File: src/rtl/sw_debounce_pkg.sv
// Shared types and constants for the switch debouncer.
// Optional build macro (used in sw_debounce): SW_DEBOUNCE_SYNC_EN.
package sw_debounce_pkg;

  localparam int DEB_CNT_DEFAULT = 100000;

  typedef enum logic [1:0] {
    LOW_STABLE  = 2'd0,
    WAIT_HIGH   = 2'd1,
    HIGH_STABLE = 2'd2,
    WAIT_LOW    = 2'd3
  } deb_state_t;

  // Counter width for DEB_CNT; never below one bit.
  function automatic int cnt_width(input int deb_cnt);
    return (deb_cnt > 2) ? $clog2(deb_cnt) : 1;
  endfunction

  // Debounced level implied by a state.
  function automatic logic level_of(input deb_state_t st);
    return (st == HIGH_STABLE) || (st == WAIT_LOW);
  endfunction

endpackage

File: src/rtl/sync_2ff.sv
// Two-flop synchronizer for the raw switch level; both flops clear on reset.
// Instantiated by sw_debounce only when SW_DEBOUNCE_SYNC_EN is defined.
module sync_2ff (
  input  logic clk,
  input  logic reset,
  input  logic d,
  output logic q
);

  logic meta;

  always_ff @(posedge clk) begin
    if (reset) begin
      meta <= 1'b0;
      q    <= 1'b0;
    end else begin
      meta <= d;
      q    <= meta;
    end
  end

endmodule

File: src/rtl/sw_debounce.sv
// Switch debouncer: Moore FSM qualifies DEB_CNT+1 consecutive equal samples.
// Build macro SW_DEBOUNCE_SYNC_EN inserts a 2-flop synchronizer on sw_in.
//
// state       | meaning
// LOW_STABLE  | debounced level 0, input agrees
// WAIT_HIGH   | level 0, counting consecutive high samples
// HIGH_STABLE | debounced level 1, input agrees
// WAIT_LOW    | level 1, counting consecutive low samples
module sw_debounce
  import sw_debounce_pkg::*;
#(
  parameter int DEB_CNT = DEB_CNT_DEFAULT
) (
  input  logic clk,
  input  logic reset,
  input  logic sw_in,
  output logic sw_out,
  output logic sw_rise
);

  localparam int             CW       = cnt_width(DEB_CNT);
  localparam logic [CW-1:0]  CNT_LAST = CW'(DEB_CNT - 1);

  logic          s;
  deb_state_t    state, state_nxt;
  logic [CW-1:0] cnt, cnt_nxt;
  logic          rise_nxt;

`ifdef SW_DEBOUNCE_SYNC_EN
  sync_2ff u_sync (
    .clk   (clk),
    .reset (reset),
    .d     (sw_in),
    .q     (s)
  );
`else
  assign s = sw_in;
`endif

  always_ff @(posedge clk) begin
    if (reset) begin
      state   <= LOW_STABLE;
      cnt     <= '0;
      sw_rise <= 1'b0;
    end else begin
      state   <= state_nxt;
      cnt     <= cnt_nxt;
      sw_rise <= rise_nxt;
    end
  end

  always_comb begin
    state_nxt = state;
    cnt_nxt   = cnt;
    unique case (state)
      LOW_STABLE: begin
        if (s) begin
          state_nxt = WAIT_HIGH;
          cnt_nxt   = '0;
        end
      end
      WAIT_HIGH: begin
        if (!s) begin
          state_nxt = LOW_STABLE;
          cnt_nxt   = '0;
        end else if (cnt == CNT_LAST) begin
          state_nxt = HIGH_STABLE;
          cnt_nxt   = '0;
        end else begin
          cnt_nxt = cnt + CW'(1);
        end
      end
      HIGH_STABLE: begin
        if (!s) begin
          state_nxt = WAIT_LOW;
          cnt_nxt   = '0;
        end
      end
      WAIT_LOW: begin
        if (s) begin
          state_nxt = HIGH_STABLE;
          cnt_nxt   = '0;
        end else if (cnt == CNT_LAST) begin
          state_nxt = LOW_STABLE;
          cnt_nxt   = '0;
        end else begin
          cnt_nxt = cnt + CW'(1);
        end
      end
      default: begin
        state_nxt = LOW_STABLE;
        cnt_nxt   = '0;
      end
    endcase
  end

  // The pulse register loads on the same edge that enters HIGH_STABLE, so it
  // lines up with the first cycle of sw_out=1.
  assign rise_nxt = (state == WAIT_HIGH) && (state_nxt == HIGH_STABLE);
  assign sw_out   = level_of(state);

endmodule

File: config.mk
export PLATFORM = ihp-sg13g2
export DESIGN_NAME = sw_debounce
export DESIGN_NICKNAME = d
export VERILOG_FILES = /design/src/rtl/sw_debounce_pkg.sv /design/src/rtl/sync_2ff.sv /design/src/rtl/sw_debounce.sv
export SDC_FILE = /design/constraint.sdc
export NUM_CORES = 1
export LEC_CHECK = 0
export BUFFER_PORTS_ARGS = -buffer_cell sg13g2_buf_4
export CAP_MARGIN = 10
export CORE_AREA = 25 25 88 91
export DETAILED_ROUTE_END_ITERATION = 7
export DIE_AREA = 0 0 113 116
export MAX_ROUTING_LAYER = Metal4
export PLACE_DENSITY = 0.75
export SYNTH_ARGS = -nofsm -noshare
export SYNTH_HDL_FRONTEND = slang
export SYNTH_SLANG_ARGS = --single-unit
export TNS_END_PERCENT = 1
File: constraint.sdc
create_clock -name clk -period 1.3 [get_ports clk]
set_input_delay 0.195 -clock clk [delete_from_list [all_inputs] [get_ports clk]]
set_output_delay 0.195 -clock clk [all_outputs]
set_load 0.05 [all_outputs]
==> reports/qor.csv <==
stage;metric;value;unit
grt;largest net degree at the start of global routing;9;
logic_synthesis;Ys Warns;1;
grt;antenna violations before repair;0;
min_path;Worst Hold End;cnt[1];
detailed_routing;ANT nets after route;0;
sta;Peak Freq;877.1;MHz
sta;Slew @ Worst Pin;261.0;ps
critical_path;CP endpoint kind;flip-flop;
power_and_ir_drop;pwr dens;494.0;nW/um2
detailed_routing;DRC Markers;0;
sta;Fin Setup TNS;0;ps
run;Max Cap Viol;0;
place;dpl ws;140.2;ps
clocking;setup bufs post-CTS;0;
detailed_routing;DR vias;773;
cells_and_area;post-layout util;0.5367;
logic_synthesis;flop and latch count out of synthesis;20;
critical_path;r2r setup slk;160;ps
min_path;Hold Crit Class;primary input to flip-flop;
detailed_routing;initial drt markers;23;
critical_path;CP Launch Type;flip-flop;
power_and_ir_drop;worst vdd ir;0.001760;V
cells_and_area;Inserted Diodes;0;
logic_synthesis;Post-Syn Area per Cell;16.78;um2
cells_and_area;fraction of layout cells with a size suffix above 1;0.07639;
detailed_routing;Wirelength per Cell;17.24;um
die;Placeable Area;4010;um2
sta;Fin Hold WS;147.5;ps
logic_synthesis;area leader, netlist;dfrbpq_1;
min_path;Hold Path Cell Cnt;2;
sta;max-fanout violation count;0;
die;tap cell count;0;
critical_path;reg2reg end;cnt[13];
place;Port Buffers;4;
cells_and_area;area grow syn2layout;13.49;%
die;Die Y;116;um
sta;Setup violations, final;0;
die;total die area;13110;um2
logic_synthesis;Synth top area share;0.5168;
die;Rows;17;
cells_and_area;final design instance area without fill;2152;um2
sta;skew final;6.805;ps
die;# IOs;5;
place;RePlAce Congestion;0.6006;
sta;Slew headroom;0.8959;
grt;grt total ovfl;0;
critical_path;crit path cell chain;xor2_1, nand4_1, nor3_1, xnor2_1, nor2_1;
die;Starting Density;0.4729;
clocking;Post-CTS Hold Buffers;0;
clocking;TritonCTS Sinks;20;
place;DP HPWL;1.956;mm
critical_path;CP Data Arrival Time;1230;ps
clocking;CTS resizes;0;
sta;RSZ-0062 raised after global routing;false;
cells_and_area;Final #Nets;149;
critical_path;Worst EP required;1390;ps
clocking;clock latency on the worst-skew pair;200;ps
grt;first-pass GRT wire length;4.168;mm
die;die width;113;um
critical_path;R2R cell count;5;
sta;Max Slew Vio Count;0;
logic_synthesis;Synth Instances;113;
clocking;Root Buffer;buf_2;
critical_path;WS Path Type;flip-flop to flip-flop;
grt;Total GRT Usage;0.04071;
clocking;clock-pin transition on the worst setup and hold timing paths;60;ps
sta;Tmin final;1140;ps
clocking;H-Tree Depth;2;
clocking;CTS tree;built;
sta;Final Cycle Share;0.8771;
detailed_routing;routed wire length;2.483;mm
detailed_routing;vias per cell;5.368;
clocking;cts bufs inserted;5;
min_path;HP Start;reset;
clocking;Clock Tree Buf Depth;2;
critical_path;CP max stage delay;270;ps
logic_synthesis;synthesized area;1896;um2
critical_path;reg-to-reg startpoint;state[1];
logic_synthesis;Area contributors post-synth;dfrbpq_1 52%, xnor2_1 8.4%, nor2_1 7.7%;
run_status;status;finished, final reports clean;
power_and_ir_drop;Lkg Pwr;0.1210;uW
logic_synthesis;Seq/Total Area, Yosys;0.5168;
logic_synthesis;Distinct cells, synth;25;
sta;setup slack after layout;159.8;ps
logic_synthesis;Most used DFF post-synth;dfrbpq_1;
critical_path;CP max FO;5;
place;Placed Area;2107;um2
sta;Final Hold Viols;0;
critical_path;slowest stage cell, crit path;nand4_1;
grt;vias in the first global route;733;
detailed_routing;drt pass-1 iters;4;
==> logic make-up after synthesis <==
kind of cell    count (synthesis)  synth area share
buf+inv                         6           0.02201
flops                          20            0.5168
compound gates                  8           0.04207
simple gates                   61            0.2823
xor+xnor                       16            0.1225
mux                             1           0.01053
other cells                     1          0.003828
==> layout by cell type, fill, tap and decap left out, drive strengths merged, types with 3 or more instances in the layout <==
cell type and n:
tiehi 20, o21ai 3, buf 13, and2 4, xnor2 11, nand2 9
nor4 5, nor3 5, dfrbpq 20, nand2b 3, nor2b 3, nand3 5
nor2 20, xor2 5, inv 5
==> worst max path at each step <==
stage                         from      end  slack (ps)  depth (start not counted)
after CTS                 state[1]  cnt[13]         150                          5
final                     state[1]  cnt[13]         160                          5
after global routing      state[1]  cnt[12]          20                          5
after detailed placement     sw_in  cnt[13]         140                          6
after global placement       sw_in  cnt[16]         210                          6
after floorplan           state[1]  cnt[12]          30                          5
==> cell type report <==
cell class / instances / area [um2]
fillers: 234 / 1858
flip-flops and latches: 20 / 979.8
multi-input cells: 86 / 867.3
tie cells: 20 / 145.2
repair buffers: 8 / 87.09
clock buffers: 5 / 45.36
inverters: 5 / 27.22
==> power by group <==
group | switching, uW | internal [uW] | total (uW)
Sequential | 2.83 | 830 | 833
Combinational | 21.5 | 10.1 | 31.6
Clock | 122 | 76.3 | 199
==> critical path: cells and delay by family, from the launching register on <==
kind          cells  cell delay (ps)
simple gates      3              480
xor+xnor          2              320
flops             1              240
==> stage by stage <==
step	power, uW	std cells
5_1_grt	1101	144
6_report	1063	144
4_1_cts	1071	144
2_1_floorplan	867.2	132
3_5_place_dp	877.5	139
3_3_place_gp	877.2	139
==> registers in the layout, summed over array words and instances, names as in the netlist <==
name     count
state        2
sw_rise      1
cnt         17
==> per-layer routing <==
| layer | share of wire | wire, um | vias to the layer above | global-route usage |
|---|---|---|---|---|
| Metal1 | - | - | 435 | - |
| Metal2 | 0.55 | 1366 | 322 | 0.07173 |
| Metal4 | 0.042 | 105 | 0 | 0 |
| Metal3 | 0.41 | 1011 | 16 | 0.04843 |
| Metal5 | 0 | 0 | - | - |
==> Yosys cell counts, drive strengths merged (2+ instances only) <==
cell	instances
dfrbpq	20
nor2	20
xnor2	11
nand2	9
inv	5
nand3	5
nor3	5
nor4	5
xor2	5
and2	4
nand2b	3
nor2b	3
o21ai	3
a21oi	2
a22oi	2
and3	2
nand4	2
(Power assumes the default switching activity.)
